[src/rtl/pipeline_hazard_controller_pkg.sv]
// Shared definitions for the pipeline hazard controller: register address width
// and the stall sequencer state encodings.
package pipeline_hazard_controller_pkg;

    localparam int REG_ADDRESS_LEN = 4;

    typedef enum logic [1:0] {
        HZ_STATE_RUN   = 2'd0,
        HZ_STATE_WAIT  = 2'd1,
        HZ_STATE_ERROR = 2'd2
    } hz_state_e;

endpackage

[src/rtl/pipeline_hazard_controller_hazard_detect_logic.sv]
// Combinational RAW detector: flags when an ID source register is produced by an
// instruction still in flight that the forwarding network cannot cover.
module hazard_detect_logic
    import pipeline_hazard_controller_pkg::*;
#(
    parameter int REG_ADDR_W = REG_ADDRESS_LEN
) (
    input  logic [REG_ADDR_W-1:0] src1_addr,
    input  logic [REG_ADDR_W-1:0] src2_addr,
    input  logic                  two_src,
    input  logic                  ignore_hazard,
    input  logic                  exe_wb_en,
    input  logic [REG_ADDR_W-1:0] exe_dest,
    input  logic                  exe_mem_read,
    input  logic                  mem_wb_en,
    input  logic [REG_ADDR_W-1:0] mem_dest,
    input  logic                  forwarding_en,
    output logic                  raw_hit
);

    logic src1_match;
    logic src2_match;

    // With forwarding only a load in EXE is unresolvable; without it any pending write is.
    always_comb begin
        src1_match = 1'b0;
        src2_match = 1'b0;
        if (forwarding_en) begin
            src1_match = exe_mem_read & exe_wb_en & (exe_dest == src1_addr);
            src2_match = exe_mem_read & exe_wb_en & (exe_dest == src2_addr);
        end else begin
            src1_match = (exe_wb_en & (exe_dest == src1_addr)) |
                         (mem_wb_en & (mem_dest == src1_addr));
            src2_match = (exe_wb_en & (exe_dest == src2_addr)) |
                         (mem_wb_en & (mem_dest == src2_addr));
        end
        raw_hit = ~ignore_hazard & (src1_match | (two_src & src2_match));
    end

endmodule

[src/rtl/pipeline_hazard_controller.sv]
// Stall/flush sequencer for the 5-stage pipeline: RAW bubbles, SRAM wait freezes,
// branch flushes, a memory watchdog and saturating stall counters.
module pipeline_hazard_controller
    import pipeline_hazard_controller_pkg::*;
#(
    parameter int REG_ADDR_W  = REG_ADDRESS_LEN,
    parameter int MEM_TIMEOUT = 255,
    parameter int PERF_W      = 16
) (
    input  logic                  clk,
    input  logic                  rst,
    input  logic [REG_ADDR_W-1:0] src1_addr,
    input  logic [REG_ADDR_W-1:0] src2_addr,
    input  logic                  two_src,
    input  logic                  ignore_hazard,
    input  logic                  exe_wb_en,
    input  logic [REG_ADDR_W-1:0] exe_dest,
    input  logic                  exe_mem_read,
    input  logic                  mem_wb_en,
    input  logic [REG_ADDR_W-1:0] mem_dest,
    input  logic                  forwarding_en,
    input  logic                  branch_taken,
    input  logic                  mem_req,
    input  logic                  sram_ready,
    output logic                  hazard,
    output logic                  freeze_if,
    output logic                  freeze_id,
    output logic                  freeze_exe,
    output logic                  freeze_mem,
    output logic                  flush_if,
    output logic                  flush_id,
    output logic                  mem_timeout,
    output logic [PERF_W-1:0]     hazard_cycles,
    output logic [PERF_W-1:0]     mem_wait_cycles
);

    localparam int CNT_W = $clog2(MEM_TIMEOUT + 1);

    hz_state_e        state;
    hz_state_e        state_next;
    logic [CNT_W-1:0] wait_cnt;
    logic [CNT_W-1:0] wait_cnt_next;
    logic             raw_hit;
    logic             mem_stall;
    logic             mem_freeze;
    logic             count_wait;

    hazard_detect_logic #(
        .REG_ADDR_W(REG_ADDR_W)
    ) u_hazard_detect (
        .src1_addr    (src1_addr),
        .src2_addr    (src2_addr),
        .two_src      (two_src),
        .ignore_hazard(ignore_hazard),
        .exe_wb_en    (exe_wb_en),
        .exe_dest     (exe_dest),
        .exe_mem_read (exe_mem_read),
        .mem_wb_en    (mem_wb_en),
        .mem_dest     (mem_dest),
        .forwarding_en(forwarding_en),
        .raw_hit      (raw_hit)
    );

    assign mem_stall  = mem_req & ~sram_ready;
    assign mem_freeze = mem_stall | (state == HZ_STATE_ERROR);
    assign count_wait = mem_freeze;

    always_ff @(posedge clk) begin
        if (rst) begin
            state           <= HZ_STATE_RUN;
            wait_cnt        <= '0;
            hazard_cycles   <= '0;
            mem_wait_cycles <= '0;
        end else begin
            state    <= state_next;
            wait_cnt <= wait_cnt_next;
            if (hazard && (hazard_cycles != '1))
                hazard_cycles <= hazard_cycles + PERF_W'(1);
            if (count_wait && (mem_wait_cycles != '1))
                mem_wait_cycles <= mem_wait_cycles + PERF_W'(1);
        end
    end

    // wait_cnt holds the number of stalled cycles seen so far in the current access.
    always_comb begin
        state_next    = state;
        wait_cnt_next = wait_cnt;
        case (state)
            HZ_STATE_RUN: begin
                if (mem_stall) begin
                    state_next    = HZ_STATE_WAIT;
                    wait_cnt_next = CNT_W'(1);
                end
            end
            HZ_STATE_WAIT: begin
                if (!mem_stall) begin
                    state_next    = HZ_STATE_RUN;
                    wait_cnt_next = '0;
                end else if (wait_cnt == CNT_W'(MEM_TIMEOUT)) begin
                    state_next = HZ_STATE_ERROR;
                end else begin
                    wait_cnt_next = wait_cnt + CNT_W'(1);
                end
            end
            HZ_STATE_ERROR: begin
                state_next = HZ_STATE_ERROR;
            end
            default: begin
                state_next    = HZ_STATE_RUN;
                wait_cnt_next = '0;
            end
        endcase
    end

    // A memory freeze holds EXE, so branch/hazard inputs simply reappear once it lifts.
    always_comb begin
        hazard      = 1'b0;
        freeze_if   = 1'b0;
        freeze_id   = 1'b0;
        freeze_exe  = 1'b0;
        freeze_mem  = 1'b0;
        flush_if    = 1'b0;
        flush_id    = 1'b0;
        mem_timeout = 1'b0;
        if (!rst) begin
            mem_timeout = (state == HZ_STATE_ERROR);
            if (mem_freeze) begin
                freeze_if  = 1'b1;
                freeze_id  = 1'b1;
                freeze_exe = 1'b1;
                freeze_mem = 1'b1;
            end else begin
                hazard    = raw_hit & ~branch_taken;
                freeze_if = raw_hit & ~branch_taken;
                flush_if  = branch_taken;
                flush_id  = branch_taken;
            end
        end
    end

endmodule

[config.mk]
export PLATFORM = ihp-sg13g2
export DESIGN_NAME = pipeline_hazard_controller
export DESIGN_NICKNAME = d
export VERILOG_FILES = /design/src/rtl/pipeline_hazard_controller_pkg.sv /design/src/rtl/pipeline_hazard_controller_hazard_detect_logic.sv /design/src/rtl/pipeline_hazard_controller.sv
export SDC_FILE = /design/constraint.sdc
export NUM_CORES = 1
export LEC_CHECK = 0
export ABC_AREA = 1
export BUFFER_PORTS_ARGS = -buffer_cell sg13g2_buf_2
export CAP_MARGIN = 20
export CELL_PAD_IN_SITES_DETAIL_PLACEMENT = 1
export CELL_PAD_IN_SITES_GLOBAL_PLACEMENT = 1
export CORE_ASPECT_RATIO = 0.7
export CORE_MARGIN = 17
export CORE_UTILIZATION = 45
export DETAILED_ROUTE_END_ITERATION = 7
export GPL_TIMING_DRIVEN = 0
export PLACE_DENSITY_LB_ADDON = 0.08
export SYNTH_ARGS = -nofsm -noshare
export SYNTH_HDL_FRONTEND = slang
export SYNTH_SLANG_ARGS = --single-unit
[constraint.sdc]
create_clock -name clk -period 2.87 [get_ports clk]
set_input_delay 0.4305 -clock clk [delete_from_list [all_inputs] [get_ports clk]]
set_output_delay 0.4305 -clock clk [all_outputs]
set_load 0.03 [all_outputs]
[ihp-sg13g2_excerpts/config.mk]
# Excerpt of ihp-sg13g2/config.mk
# A value set with ?= is a default, which the design's own settings replace.
export DONT_USE_CELLS += \
sg13g2_lgcp_1 \
sg13g2_sighold \
sg13g2_slgcp_1 \
sg13g2_dfrbp_2
export IO_PLACER_V ?= Metal2
export IO_PLACER_H ?= Metal3
export CORE_MARGIN ?= 17.5
export PLACE_DENSITY ?= 0.65
export MIN_ROUTING_LAYER    ?= Metal2
export MAX_ROUTING_LAYER    ?= Metal5
[ihp-sg13g2_excerpts/tech.lef]
# Excerpt of ihp-sg13g2/lef/sg13g2_tech.lef
LAYER Metal2
  TYPE ROUTING ;
  DIRECTION VERTICAL ;
  PITCH 0.48 ;
  WIDTH 0.20 ;
END Metal2
LAYER Metal3
  TYPE ROUTING ;
  DIRECTION HORIZONTAL ;
  PITCH 0.42 ;
  WIDTH 0.20 ;
END Metal3
LAYER Metal4
  TYPE ROUTING ;
  DIRECTION VERTICAL ;
  PITCH 0.48 ;
  WIDTH 0.20 ;
END Metal4
LAYER Metal5
  TYPE ROUTING ;
  DIRECTION HORIZONTAL ;
  PITCH 0.42 ;
  WIDTH 0.20 ;
END Metal5
# Excerpt of ihp-sg13g2/lef/sg13g2_stdcell.lef
SITE CoreSite
  CLASS CORE ;
  SIZE 0.48 BY 3.78 ;
END CoreSite
[ihp-sg13g2_excerpts/setRC.tcl]
# Excerpt of ihp-sg13g2/setRC.tcl
# kohm/um and pF/um, for estimates until the routed wires are extracted.
set_layer_rc -layer Metal2 -resistance 2.53519E-03 -capacitance 1.69121E-04
set_layer_rc -layer Metal3 -resistance 1.54329E-03 -capacitance 1.82832E-04
set_layer_rc -layer Metal4 -resistance 6.31424E-04 -capacitance 1.66454E-04
set_layer_rc -layer Metal5 -resistance 6.84051E-04 -capacitance 8.57431E-05
set_wire_rc -signal -resistance 2.07259E-03 -capacitance 1.73072E-04
set_wire_rc -clock -resistance 2.48603E-03 -capacitance 1.44812E-04
[ihp-sg13g2_excerpts/cells.lib]
/* Excerpt of the cell library that the flow read, with its values unchanged. Cells: for some kinds
   of gate, the type with the most instances after synthesis of run 1. It also covers part of the
   worst setup path after synthesis of run 1. Delay tables are given for some arcs of that path, cut
   to the rows and columns near its slews and loads. Everything else is left out. */
/* ihp-sg13g2/lib/sg13g2_stdcell_typ_1p20V_25C.lib */
library (sg13g2_stdcell_typ_1p20V_25C) {
  delay_model : table_lookup;
  capacitive_load_unit (1,pf);
  leakage_power_unit : "1pW";
  time_unit : "1ns";
  voltage_unit : "1V";
  nom_temperature : 25;
  nom_voltage : 1.2;
  operating_conditions (sg13g2_stdcell_typ_1p20V_25C) {
    process : 1;
    temperature : 25;
    voltage : 1.2;
  }
  lu_table_template (TIMING_DELAY_7x7ds1) {
    variable_1 : input_net_transition;
    variable_2 : total_output_net_capacitance;
  }
  cell (sg13g2_a21oi_1) {
    area : 9.072;
    cell_leakage_power : 114.477;
    pin (Y) {
      direction : "output";
      function : "!((A1*A2)+B1)";
      max_capacitance : 0.3;
    }
    pin (A1) {
      direction : "input";
      capacitance : 0.00301392;
    }
    pin (A2) {
      direction : "input";
      capacitance : 0.00304949;
    }
    pin (B1) {
      direction : "input";
      capacitance : 0.00287829;
    }
  }
  cell (sg13g2_buf_4) {
    area : 14.5152;
    pin (X) {
      direction : "output";
      function : "A";
      max_capacitance : 1.2;
      timing () {
        related_pin : "A";
        timing_sense : positive_unate;
        timing_type : combinational;
        cell_fall (TIMING_DELAY_7x7ds1) {
          index_1 ("0.0186, 0.0966");
          index_2 ("0.001, 0.0936");
          values ( \
            "0.0624446, 0.126646", \
            "0.0998451, 0.165055" \
          );
        }
      }
    }
    pin (A) {
      direction : "input";
      capacitance : 0.00370215;
    }
  }
  cell (sg13g2_dfrbpq_1) {
    area : 48.9888;
    cell_leakage_power : 510.516;
    pin (Q) {
      direction : "output";
      function : "IQ";
      max_capacitance : 0.3;
      timing () {
        related_pin : "CLK";
        timing_sense : non_unate;
        timing_type : rising_edge;
        cell_rise (TIMING_DELAY_7x7ds1) {
          index_1 ("0.0186, 0.0966");
          index_2 ("0.0234, 0.039, 0.0648");
          values ( \
            "0.221556, 0.264872, 0.336742", \
            "0.259702, 0.303134, 0.374646" \
          );
        }
      }
    }
    pin (CLK) {
      direction : "input";
      capacitance : 0.00276968;
    }
    pin (D) {
      direction : "input";
      capacitance : 0.00141962;
    }
    pin (RESET_B) {
      direction : "input";
      capacitance : 0.00508666;
    }
    ff (IQ,IQN) {
      clear : "RESET_B'";
      clocked_on : "CLK";
      next_state : "D";
    }
  }
  cell (sg13g2_inv_1) {
    area : 5.4432;
    cell_leakage_power : 63.0032;
    pin (Y) {
      direction : "output";
      function : "!(A)";
      max_capacitance : 0.3;
    }
    pin (A) {
      direction : "input";
      capacitance : 0.00286745;
    }
  }
  cell (sg13g2_inv_8) {
    area : 18.144;
    pin (Y) {
      direction : "output";
      function : "!(A)";
      max_capacitance : 2.4;
      timing () {
        related_pin : "A";
        timing_sense : negative_unate;
        timing_type : combinational;
        cell_fall (TIMING_DELAY_7x7ds1) {
          index_1 ("0.0186, 0.0966, 0.174, 0.3294");
          index_2 ("0.001, 0.1872, 0.312");
          values ( \
            "0.0159371, 0.0723144, 0.107146", \
            "0.0310848, 0.117886, 0.155919", \
            "0.0387197, 0.151832, 0.196554", \
            "0.0482215, 0.202612, 0.260273" \
          );
        }
      }
    }
    pin (A) {
      direction : "input";
      capacitance : 0.0224507;
    }
  }
  cell (sg13g2_nand2_1) {
    area : 7.2576;
    cell_leakage_power : 81.2456;
    pin (Y) {
      direction : "output";
      function : "!(A*B)";
      max_capacitance : 0.3;
    }
    pin (A) {
      direction : "input";
      capacitance : 0.00288593;
    }
    pin (B) {
      direction : "input";
      capacitance : 0.00297812;
    }
  }
  cell (sg13g2_nand2_2) {
    area : 10.8864;
    pin (Y) {
      direction : "output";
      function : "!(A*B)";
      max_capacitance : 0.6;
      timing () {
        related_pin : "B";
        timing_sense : negative_unate;
        timing_type : combinational;
        cell_fall (TIMING_DELAY_7x7ds1) {
          index_1 ("0.174, 0.3294");
          index_2 ("0.001, 0.0468");
          values ( \
            "0.0707263, 0.201703", \
            "0.0874377, 0.253501" \
          );
        }
      }
    }
    pin (A) {
      direction : "input";
      capacitance : 0.00559162;
    }
    pin (B) {
      direction : "input";
      capacitance : 0.00571313;
    }
  }
  cell (sg13g2_nor2_2) {
    area : 10.8864;
    pin (Y) {
      direction : "output";
      function : "!(A+B)";
      max_capacitance : 0.3;
      timing () {
        related_pin : "B";
        timing_sense : negative_unate;
        timing_type : combinational;
        cell_rise (TIMING_DELAY_7x7ds1) {
          index_1 ("0.0186, 0.0966");
          index_2 ("0.001, 0.0234");
          values ( \
            "0.0310609, 0.0993172", \
            "0.0515849, 0.133242" \
          );
        }
      }
    }
    pin (A) {
      direction : "input";
      capacitance : 0.00580332;
    }
    pin (B) {
      direction : "input";
      capacitance : 0.00560432;
    }
  }
}
# Word-level counts from Yosys, hierarchy flattened
# Cells that the tools add are included.
# totals
word_cells	62
output_inout_bits	40
in_bits	27
regBits	42
# classes
reduce_logical	5
n_bitwise	19
n_eq_ne	12
n_addsub	3
n_mux	19
# ops
operator	count
$add A16 B1 Y16 const B	2
$ne A16 B16 Y1 const B	2
$mux W8	3
$pmux W8 S3	1
$eq A4 B4 Y1	4
$and A1 B1 Y1	11
$mux W1	11
$add A8 B1 Y8 const B	1
$eq A8 B8 Y1 const B	1
$mux W2	3
$ne A3 B3 Y1 const B	2
$pmux W2 S3	1
$not A1 Y1	4
$or A1 B1 Y1	4
$reduce_and A3 Y1	1
$eq A2 B1 Y1 const B	1
$eq A2 B2 Y1 const B	1
$logic_and A1 B1 Y1	2
$logic_not A2 Y1	1
$ne A2 B2 Y1 const B	1
$reduce_and A2 Y1	1

# Logic depth before layout (Yosys ltp)
# Gate-level depths: netlist of run 1.
# logic_depth
depth_word	11
mapped_depth	17
ltp_nobuf	17

# By module
# From an unflattened synthesis of run 1, not the netlist that was laid out.
# hier_totals
hier_cells	343
hier_area_um2	4708.3
# modules_own_cells
module	area_each_um2	n_inst	cells_each	seq_area_each_um2
pipeline_hazard_controller	4262.0	1	300	2057.5
hazard_detect_logic	446.3	1	43	0.0

# Least setup slack after synthesis of run 1
# Ideal clock, no wire load.
# synth_timing
path_type	register -> register
from	register mem_wait_cycles[1]
to	register mem_wait_cycles[9]
stages_incl_launch_ff	13
path_slack_ns	1.116
setup_time_ns	0.118
t_required_ns	2.752
arrival_time_ns	1.636
n_path_buf	1
period_less_slack_ns	1.754
path_cell_list	dfrbpq_1 > nand2_2 > nor3_2 > nand4_1 > nor3_2 > nand4_1 > nor3_2 > nand3_1 > buf_4 > nand2_2 > inv_8 > nor2_2 > nor2_1
# synth_via
elab_chain_len	2
elab_cells_between_ends	3
cone_classes	1 x add/sub; 1 x eq/ne; 1 x reduce/logical
# synth_lines
element	line	source
start: declaration	pipeline_hazard_controller.sv:34	output logic [PERF_W-1:0] mem_wait_cycles
start signal: assignment	pipeline_hazard_controller.sv:80	mem_wait_cycles <= mem_wait_cycles + PERF_W'(1);
parallel branches: the longest is 2 deep, another holds $add A16 B1 Y16	--	
# Parallel ways; which one is timed is not known.
# A chain may end at the register's enable or synchronous reset.

# Worst setup path in the final report of run 1
# layout_timing
from	register hazard_cycles[1]
to	register hazard_cycles[1]
# layout_via
elab_chain_len	2
elab_cells_between_ends	3
cone_classes	1 x add/sub; 1 x eq/ne; 1 x reduce/logical
# layout_lines
element	line	source
start: declaration	pipeline_hazard_controller.sv:33	output logic [PERF_W-1:0] hazard_cycles,
start signal: assignment	pipeline_hazard_controller.sv:78	hazard_cycles <= hazard_cycles + PERF_W'(1);
parallel branches: the longest is 2 deep, another holds $add A16 B1 Y16	--	
# Parallel ways; which one is timed is not known.

# Use of the excerpt's cells after synthesis of run 1
# synth_cells_by_type
cell_type	count	total_area_um2
nand2_1	57	413.7
dfrbpq_1	42	2057.5
inv_1	41	223.2
a21oi_1	37	335.7
nor2_2	9	98.0
buf_4	2	29.0
nand2_2	2	21.8
inv_8	1	18.1
other types (19)	156	1545.8
total	347	4742.8

# Cell delays on the worst setup path before layout of run 1
# Ideal clock, no wire load.
# synth_launch
path_type	register -> register
launch_clk_at_ns	0.0000
# synth_arcs
cell_type	arc	edge_in_out	input_slew_ns	fanout	load_cap_pF	arc_delay_ns
dfrbpq_1	CLK -> Q	rise -> rise	0.0000	4	0.0468	0.2776
nand2_2	B -> Y	rise -> fall	0.1969	3	0.0136	0.1107
nor3_2	C -> Y	fall -> rise	0.0789	4	0.0132	0.1208
nand4_1	A -> Y	rise -> fall	0.1251	3	0.0136	0.1981
nor3_2	C -> Y	fall -> rise	0.1975	5	0.0161	0.1646
nand4_1	A -> Y	rise -> fall	0.1576	3	0.0133	0.2066
nor3_2	C -> Y	fall -> rise	0.1962	4	0.0117	0.1418
nand3_1	A -> Y	rise -> fall	0.1325	1	0.0036	0.0947
buf_4	A -> X	fall -> fall	0.0732	5	0.0224	0.1036
nand2_2	A -> Y	fall -> rise	0.0336	7	0.0405	0.0851
inv_8	A -> Y	rise -> fall	0.0994	9	0.0491	0.0540
nor2_2	B -> Y	fall -> rise	0.0380	1	0.0030	0.0426
nor2_1	A -> Y	rise -> fall	0.0462	1	0.0014	0.0356
# synth_capture
arrival_time_ns	1.6358
t_required_ns	2.7518
path_slack_ns	1.1160

==> flow_metrics.py, run 1 <==
metrics = {
    "drt": {
        "drtIter0Drc": 98,
        "drtAntennaViolNets": 0,
        "wl_metal4_um": 162,
        "metal3_length_mm": 4.36,
        "drc": 0,
        "drt_first_pass_iters": 4,
        "drt-vias-per-instance": 5.15,
        "metal2_length_mm": 5.67,
        "num_vias": 2461,
        "drt_wl_total_mm": 10.2,
        "wl_per_cell_um": 21.4,
    },
    "power_and_ir_drop": {
        "netSwitchingPower_uw": 213,
        "power_frac_comb_pct": 9.2,
        "peakVddDrop_v": 0.00294,
        "power.density_nw_per_um2": 201,
        "power.leakage_uw": 0.240,
        "p_clk_share_pct": 22.1,
        "netSwitchingFraction_pct": 18.1,
        "p_seq_share_pct": 68.7,
        "internal-power_uw": 964,
    },
    "final_layout": {
        "fin_util_pct": 57.6,
        "final_cell_mix": "buf_2, nand2_1, inv_1",
        "drive_gt1_share_pct": 20.3,
        "final_common_cell": "buf_2",
        "area_growth_pct": 23.7,
        "n_antenna_cell": 0,
        "finish.net_count": 501,
    },
    "synthesis": {
        "yosysUniqueCellTypes": 27,
        "avgSynthCellArea_um2": 13.7,
        "yosysWarnings": 1,
        "synth_seq_cells": 42,
        "syn-cell-area_um2": 4740,
        "syn_inst": 347,
        "synth_seq_area_share_pct": 43.4,
    },
    "timing": {
        "period_share_pct": 78.0,
        "slew_violations": 0,
        "finalClockSkew_ns": 0.00258,
        "rsz0062_at_grt": "no",
        "drv_fanout": 0,
        "finalSetupViolCount": 0,
        "maxSlewHeadroom_pct": 86.3,
        "setup_slack_ns": 0.631,
        "post-route-min-period_ns": 2.24,
        "max_freq_mhz": 447,
        "fin_tns_setup_ns": 0,
        "worst_slew_pin_slew_ns": 0.343,
        "hold_viol": 0,
    },
    "die": {
        "die_w_um": 157,
        "die-area_um2": 18800,
        "coreArea_um2": 10200,
        "die_y_um": 120,
        "initial_core_util_pct": 46.6,
        "taps": 0,
        "num_rows": 22,
        "io_pins": 67,
    },
    "grt": {
        "grt_pass1_wl_mm": 16.4,
        "antenna_found_initial": 0,
        "overflow": 0,
        "grt_pass1_vias": 2707,
        "track_usage_pct": 7.64,
        "grt_max_degree": 9,
    },
    "run": {
        "max-cap-violations": 0,
    },
    "clock_tree": {
        "cts-htree-levels": 3,
        "root_buffer": "buf_4",
        "clkSlewWorstSetupHoldPaths_ns": 0.04,
        "clock_sinks": 42,
        "postCtsSetupBuffers": 0,
        "clk_path_buf_depth": 2,
        "cts_resized": 0,
        "numCtsBuffers": 9,
        "clock_latency_ns": 0.23,
        "cts_tree": "done",
        "cts_hold_buf": 0,
    },
    "setup_path": {
        "reg2reg_slack_ns": 0.63,
        "critPathLaunchType": "flop",
        "r2r_start": "hazard_cycles[1]",
        "worstPathMaxFanout": 8,
        "crit_path_end_kind": "flop",
        "crit_required_ns": 2.99,
        "rr_worst_depth": 13,
        "regToRegEndpoint": "hazard_cycles[1]",
        "path_class": "reg2reg",
        "cp.arrival_ns": 2.36,
    },
    "worst_hold_path": {
        "whs_path_depth": 2,
        "worstHoldEndpoint": "wait_cnt[5]",
        "hp-class": "reg2reg",
        "hold_start": "wait_cnt[5]",
    },
    "status": {
        "outcome": "complete, no violations",
    },
    "placed_design": {
        "place.gp.congestion": 0.506,
        "portBuffers": 65,
        "pre_cts_ws_ns": 0.695,
        "dp_hpwl_mm": 8.37,
    },
}
-- metrics by stage --
| stage | cell area [um^2] | total power (uW) | instances | hold slack (ns) |
|---|---|---|---|---|
| floorplan | 5040 | 886 | 388 | 0.265 |
| global placement | 5630 | 922 | 453 | 0.272 |
| detailed placement | 5700 | 929 | 463 | 0.276 |
| CTS | 5870 | 1190 | 478 | 0.289 |
| global route | 5870 | 1230 | 478 | 0.309 |
| finish | 5870 | 1180 | 478 | 0.287 |
-- state kept, by name, indices dropped and copies added, names as in the netlist --
name,count
mem_wait_cycles,16
hazard_cycles,16
state,2
wait_cnt,8
-- cell usage after synthesis --
| master | count | area share [%] |
|---|---|---|
| a21oi_1 | 37 | 7.1 |
| a22oi_1 | 1 | 0.23 |
| and2_1 | 1 | 0.19 |
| and3_1 | 1 | 0.27 |
| buf_1 | 10 | 1.5 |
| buf_2 | 1 | 0.19 |
| buf_4 | 2 | 0.61 |
| buf_8 | 1 | 0.50 |
| dfrbpq_1 | 42 | 43 |
| inv_1 | 41 | 4.7 |
| inv_2 | 2 | 0.31 |
| inv_8 | 1 | 0.38 |
| nand2_1 | 57 | 8.7 |
| nand2_2 | 2 | 0.46 |
| nand2b_1 | 6 | 1.1 |
| nand3_1 | 33 | 6.3 |
| nand4_1 | 6 | 1.4 |
| nor2_1 | 33 | 5.0 |
| nor2_2 | 9 | 2.1 |
| nor2b_1 | 7 | 1.3 |
| nor3_1 | 10 | 1.9 |
| nor3_2 | 5 | 1.7 |
| nor4_1 | 3 | 0.69 |
| o21ai_1 | 9 | 1.7 |
| tiehi | 1 | 0.15 |
| xnor2_1 | 23 | 7.0 |
| xor2_1 | 3 | 0.92 |
-- cell families after synthesis --
group	synth area share [%]
compound gates	9.03
xor+xnor	7.96
buf+inv	8.23
flops	43.4
other cells	0.153
simple gates	31.3
-- how the worst max path moves through the flow --
| stage | end | from | cells after the start |
|---|---|---|---|
| floorplan | mem_wait_cycles[9] | mem_wait_cycles[1] | 12 |
| finish | hazard_cycles[1] | hazard_cycles[1] | 13 |
| CTS | hazard_cycles[1] | hazard_cycles[0] | 13 |
| global route | hazard_cycles[1] | hazard_cycles[1] | 13 |
| detailed placement | mem_wait_cycles[5] | mem_wait_cycles[1] | 13 |
| global placement | hazard | mem_wb_en | 12 |
-- worst max-delay path: stages, from the launching register on --
cell      delay, ns
dfrbpq_1       0.21
nand2_1        0.11
nor3_2         0.13
nand4_1        0.21
nor3_2         0.15
nand4_1        0.21
nor3_1         0.25
nand3_1        0.16
buf_2          0.13
buf_1          0.14
buf_4          0.11
buf_1          0.16
a21oi_1        0.11
nor2_1         0.05
-- power groups by stage --
stage	Combinational [uW]	Clock, uW	Sequential, uW
after floorplan	59.4	0	826
after global placement	103	0	819
after detailed placement	109	0	820
after CTS	109	273	809
after global routing	122	294	809
final	108	260	810
-- final cells by class --
cell class	count	area [um^2]
fill	765	4310
timing repair buffer	75	662
sequential	42	2060
tie	42	305
clock inverter	6	32.7
multi-input combinational	246	2290
buffer	14	134
clock buffer	9	131
inverter	44	256
-- layer usage --
layer | global-route usage, % | share of wire [%]
Metal5 | 0 | 0.16
Metal4 | 0 | 1.6
Metal3 | 12.3 | 43
Metal2 | 19.1 | 56
No activity file was read; power rests on OpenSTA's default activity.
==> run 2, diff against run 1 <==
- ABC_AREA: 1 -> 0
- CORE_UTILIZATION: 45 -> 38
- clock period: 2.87 -> 1.8 ns (I/O delays scaled with it)
==> run 2 against run 1 <==
Compared with the run above: critical path depth is 4 lower; sequential power is 57% higher; via count is 6.9% lower; utilization is 7.5 points lower; fmax is 41% higher; power is 54% higher; hold slack better by 0.0054 ns; sequential cell count stayed put; first-iteration DRC count is 65% higher; cell area is 2.7% lower; sequential share of layout area is 0.98 points higher; largest power group unchanged.
==> flow_metrics.py, run 2 <==
metrics = {
    "status": {
        "outcome": "complete, no violations",
    },
    "grt": {
        "grt_pass1_wl_mm": 15.9,
        "overflow": 0,
        "antenna_found_initial": 0,
        "grt_pass1_vias": 2493,
        "track_usage_pct": 6.81,
        "grt_max_degree": 9,
    },
    "timing": {
        "period_share_pct": 87.9,
        "maxSlewHeadroom_pct": 85.1,
        "drv_fanout": 0,
        "finalClockSkew_ns": 0.00631,
        "setup_slack_ns": 0.217,
        "rsz0062_at_grt": "no",
        "hold_viol": 0,
        "finalSetupViolCount": 0,
        "worst_slew_pin_slew_ns": 0.373,
        "max_freq_mhz": 632,
        "post-route-min-period_ns": 1.58,
        "slew_violations": 0,
        "fin_tns_setup_ns": 0,
    },
    "clock_tree": {
        "cts_resized": 0,
        "clk_path_buf_depth": 2,
        "root_buffer": "buf_4",
        "postCtsSetupBuffers": 0,
        "cts_hold_buf": 0,
        "clock_sinks": 42,
        "cts-htree-levels": 3,
        "clkSlewWorstSetupHoldPaths_ns": 0.05,
        "clock_latency_ns": 0.23,
        "numCtsBuffers": 9,
        "cts_tree": "done",
    },
    "drt": {
        "drt_first_pass_iters": 4,
        "wl_per_cell_um": 24.1,
        "num_vias": 2291,
        "drt_wl_total_mm": 10.2,
        "drtAntennaViolNets": 0,
        "drc": 0,
        "metal2_length_mm": 5.56,
        "wl_metal4_um": 18,
        "drt-vias-per-instance": 5.42,
        "drtIter0Drc": 162,
        "metal3_length_mm": 4.61,
    },
    "setup_path": {
        "path_class": "reg2reg",
        "crit_path_start": "state[0]",
        "critPathLaunchType": "flop",
        "r2r_start": "state[0]",
        "crit_required_ns": 1.91,
        "cp.arrival_ns": 1.70,
        "crit_path_end_kind": "flop",
        "worstPathMaxFanout": 8,
        "rr_worst_depth": 9,
        "reg2reg_slack_ns": 0.22,
    },
    "synthesis": {
        "synth_ff_type": "dfrbpq_1",
        "synth.most_common_cell": "nor2_1",
        "synth_seq_area_share_pct": 44.8,
        "syn_inst": 294,
        "synth_seq_cells": 42,
        "synth_area_leaders": "dfrbpq_1, nor2_1, xor2_1, xnor2_1, a21oi_1",
        "syn-cell-area_um2": 4590,
        "synth_top_area_share_pct": 44.8,
        "yosysUniqueCellTypes": 32,
        "synth_top_area_cell": "dfrbpq_1",
        "yosysWarnings": 1,
        "avgSynthCellArea_um2": 15.6,
        "synthTopCellsByCount": "nor2_1, dfrbpq_1, a21oi_1",
    },
    "final_layout": {
        "multi_input_area_um2": 2380,
        "fin_util_pct": 50.1,
        "finish.net_count": 446,
        "n_antenna_cell": 0,
        "final_common_cell": "buf_2",
        "top_regs": "hazard_cycles: 16 flops, mem_wait_cycles: 16 flops, wait_cnt: 8 flops",
        "drive_gt1_share_pct": 20.6,
        "final_cell_mix": "buf_2, nor2_1, dfrbpq_1, tiehi, inv_1",
        "final_area_um2": 5710,
        "fill_cells": 829,
        "area_growth_pct": 24.2,
        "area.sequential_um2": 2060,
    },
    "die": {
        "die_w_um": 165,
        "die-area_um2": 20800,
        "taps": 0,
        "num_rows": 23,
        "io_pins": 67,
        "die_y_um": 126,
        "coreArea_um2": 11400,
        "initial_core_util_pct": 40.3,
    },
    "power_and_ir_drop": {
        "peakVddDrop_v": 0.00388,
        "power.density_nw_per_um2": 318,
        "total_power_uw": 1810,
        "power.leakage_uw": 0.334,
    },
    "placed_design": {
        "place.gp.congestion": 0.486,
        "place_area_um2": 5540,
        "dp_hpwl_mm": 8.37,
        "pre_cts_ws_ns": 0.0692,
        "portBuffers": 66,
    },
    "worst_hold_path": {
        "whs_path_depth": 3,
        "hold_start": "rst",
        "hp-class": "in2reg",
    },
    "run": {
        "max-cap-violations": 0,
    },
}
==> run 2: final timing paths <==
| kind | endpoint |
|---|---|
| max reg2reg | hazard_cycles[3] |
| min reg2reg | mem_wait_cycles[15] |
| max | hazard_cycles[3] |
| min | hazard_cycles[15] |
==> run 2: stage by stage <==
step           cells  hold WS (ns)
3_5_place_dp     408         0.300
4_1_cts          423         0.281
6_report         423         0.292
5_1_grt          423         0.283
2_1_floorplan    335         0.292
3_3_place_gp     401         0.301
==> run 2: worst max-delay path, cell delays in order, from the launching register on <==
cell      delay (ns)
dfrbpq_1        0.26
nor2b_1         0.15
nor2_2          0.07
buf_2           0.14
nand2_1         0.10
a221oi_1        0.12
buf_2           0.13
buf_1           0.16
nand4_1         0.18
mux2_1          0.17
==> run 2: cells by family after synthesis <==
| logic type | Yosys count | synth area share (%) |
|---|---|---|
| flops | 42 | 44.8 |
| mux | 7 | 2.76 |
| compound gates | 40 | 8.88 |
| simple gates | 153 | 31.4 |
| xor+xnor | 28 | 8.85 |
| buf+inv | 23 | 3.20 |
| other cells | 1 | 0.158 |
==> run 2: cell type report <==
type / count / area share [%]
inverters: 13 / 1.24
clock buffers: 9 / 2.29
flip-flops and latches: 42 / 36.1
plain buffers: 10 / 1.34
repair buffers: 73 / 11.4
tie cells: 42 / 5.34
multi-input cells: 228 / 41.7
clock inverters: 6 / 0.572
==> run 2: where the power goes <==
group	total, uW	switching, uW	internal [uW]
clock	420	226	194
sequential	1270	4.74	1260
combinational	125	76.1	48.9
==> run 2: metal layers <==
layer | vias up | GRT usage [%] | part of all wire, %
Metal5 | - | 0 | 0
Metal3 | 4 | 11.4 | 45
Metal1 | 1260 | - | -
Metal2 | 1027 | 16.4 | 55
Metal4 | 0 | 0 | 0.18
==> run 3, diff against run 2 <==
- REMOVE_ABC_BUFFERS: unset -> 1
==> run 3 against run 2 <==
Compared with the run above: utilization is 0.43 points lower; via count is 0.31% lower; die area stayed put; cell area is 0.86% lower; clock skew is 0.0021 ns higher; fmax is 2.5% lower; sequential power hardly changed; non-clock buffer count is 6 lower; clock power is 1% higher; wire length is 0.61% lower.
==> flow_metrics.py, run 3 (same netlist as run 2, synthesis figures left out) <==
metrics = {
    "drt": {
        "drtIter0Drc": 85,
        "drt_first_pass_iters": 4,
        "drc": 0,
        "drt_wl_total_mm": 10.1,
        "num_vias": 2284,
        "wl_per_cell_um": 24.3,
        "drtAntennaViolNets": 0,
        "drt-vias-per-instance": 5.48,
    },
    "placed_design": {
        "dp_hpwl_mm": 8.16,
        "place.gp.congestion": 0.556,
        "portBuffers": 66,
    },
    "grt": {
        "overflow": 0,
        "grt_pass1_wl_mm": 16.1,
        "grt_max_degree": 9,
        "track_usage_pct": 6.86,
        "antenna_found_initial": 0,
        "grt_pass1_vias": 2518,
    },
    "timing": {
        "post-route-min-period_ns": 1.62,
        "rsz0062_at_grt": "no",
        "hold_slack_ns": 0.313,
        "period_share_pct": 90.2,
        "hold_viol": 0,
        "slew_violations": 0,
        "finalSetupViolCount": 0,
        "worst_slew_pin_slew_ns": 0.344,
        "drv_fanout": 0,
        "finalClockSkew_ns": 0.00844,
        "maxSlewHeadroom_pct": 86.3,
        "max_freq_mhz": 616,
    },
    "status": {
        "outcome": "complete, no violations",
    },
    "power_and_ir_drop": {
        "peakVddDrop_v": 0.00373,
        "netSwitchingPower_uw": 309,
        "p_seq_share_pct": 69.9,
        "power.leakage_uw": 0.337,
        "power.density_nw_per_um2": 321,
        "p_clk_share_pct": 23.4,
        "power_frac_comb_pct": 6.7,
        "netSwitchingFraction_pct": 17.0,
        "internal-power_uw": 1510,
    },
    "clock_tree": {
        "clk_path_buf_depth": 2,
        "numCtsBuffers": 9,
        "clkSlewWorstSetupHoldPaths_ns": 0.05,
        "cts_hold_buf": 0,
        "cts_tree": "done",
        "postCtsSetupBuffers": 0,
        "clock_sinks": 42,
        "cts-htree-levels": 3,
        "root_buffer": "buf_4",
        "cts_resized": 0,
        "clock_latency_ns": 0.24,
    },
    "setup_path": {
        "critPathLaunchType": "flop",
        "crit_required_ns": 1.53,
        "worstPathMaxFanout": 8,
        "critPathBufInv": 2,
        "slowest_stage": "dfrbpq_1",
        "crit_path_end_kind": "output pin",
        "cp_top_family": "simple AND/OR/NAND/NOR gates",
        "path_class": "reg2out",
        "crit_chain": "nor2b_1, nor2_2, buf_1, nor2_1, nand2b_1, buf_2",
        "worst_path_largest_cell_delay_ns": 0.24,
        "cp.arrival_ns": 1.35,
    },
    "die": {
        "initial_core_util_pct": 40.3,
        "num_rows": 23,
        "die_y_um": 126,
        "taps": 0,
        "die-area_um2": 20800,
        "coreArea_um2": 11400,
        "io_pins": 67,
        "die_w_um": 165,
    },
    "final_layout": {
        "top_regs": "hazard_cycles: 16 flops, mem_wait_cycles: 16 flops, wait_cnt: 8 flops",
        "final_cell_mix": "buf_2, nor2_1, dfrbpq_1, tiehi, inv_1",
        "finish.net_count": 440,
        "n_antenna_cell": 0,
        "fin_util_pct": 49.7,
        "area_growth_pct": 23.1,
        "final_common_cell": "buf_2",
        "fill_cells": 822,
        "drive_gt1_share_pct": 20.1,
    },
    "worst_hold_path": {
        "hp-class": "reg2reg",
    },
    "run": {
        "max-cap-violations": 0,
    },
}
run 3: layout make-up:
cell class,instances,area (um^2),area share (%)
clock buffers,9,131,2.31
inverters,13,70.8,1.25
tie cells,42,305,5.39
repair buffers,77,679,12.0
multi-input cells,228,2380,42.1
flip-flops and latches,42,2060,36.4
clock inverters,6,32.7,0.577
run 3: power by group through the flow:
stage	clock [uW]	combinational (uW)	sequential [uW]
3_3_place_gp	0	111	1290
4_1_cts	443	121	1270
5_1_grt	476	134	1270
6_report	425	121	1270
2_1_floorplan	0	59.5	1290
3_5_place_dp	0	120	1290
run 3: routing by layer:
layer | track usage (%) | vias up | routed length (um)
Metal3 | 11.5 | 18 | 4650
Metal1 | - | 1250 | -
Metal2 | 16.4 | 1016 | 5410
Metal5 | 0 | - | 0
Metal4 | 0 | 0 | 66
run 3: worst paths after layout:
path	slack [ns]	end	cells after the start	from
worst max register to register	0.19	hazard_cycles[3]	8	state[0]
worst max-delay path	0.18	freeze_if	6	state[0]
worst min register to register	0.31	mem_wait_cycles[15]	2	mem_wait_cycles[15]
worst min-delay path	0.31	mem_wait_cycles[15]	2	mem_wait_cycles[15]
run 3: tightest hold or removal path, cell delays in order, from the launching register on:
cell and delay [ns]:
dfrbpq_1 0.20, a21oi_1 0.05, nor2_1 0.03
run 3: per-stage QoR:
step,instances,setup slack (ns),cell area [um^2],TNS [ns],total power [uW]
2_1_floorplan,325,0.0791,4820,0,1350
4_1_cts,417,0.157,5660,0,1830
3_3_place_gp,391,-0.224,5410,-1.04,1400
3_5_place_dp,402,-0.0785,5490,-0.272,1410
5_1_grt,417,0.00807,5660,0,1880
6_report,417,0.176,5660,0,1820
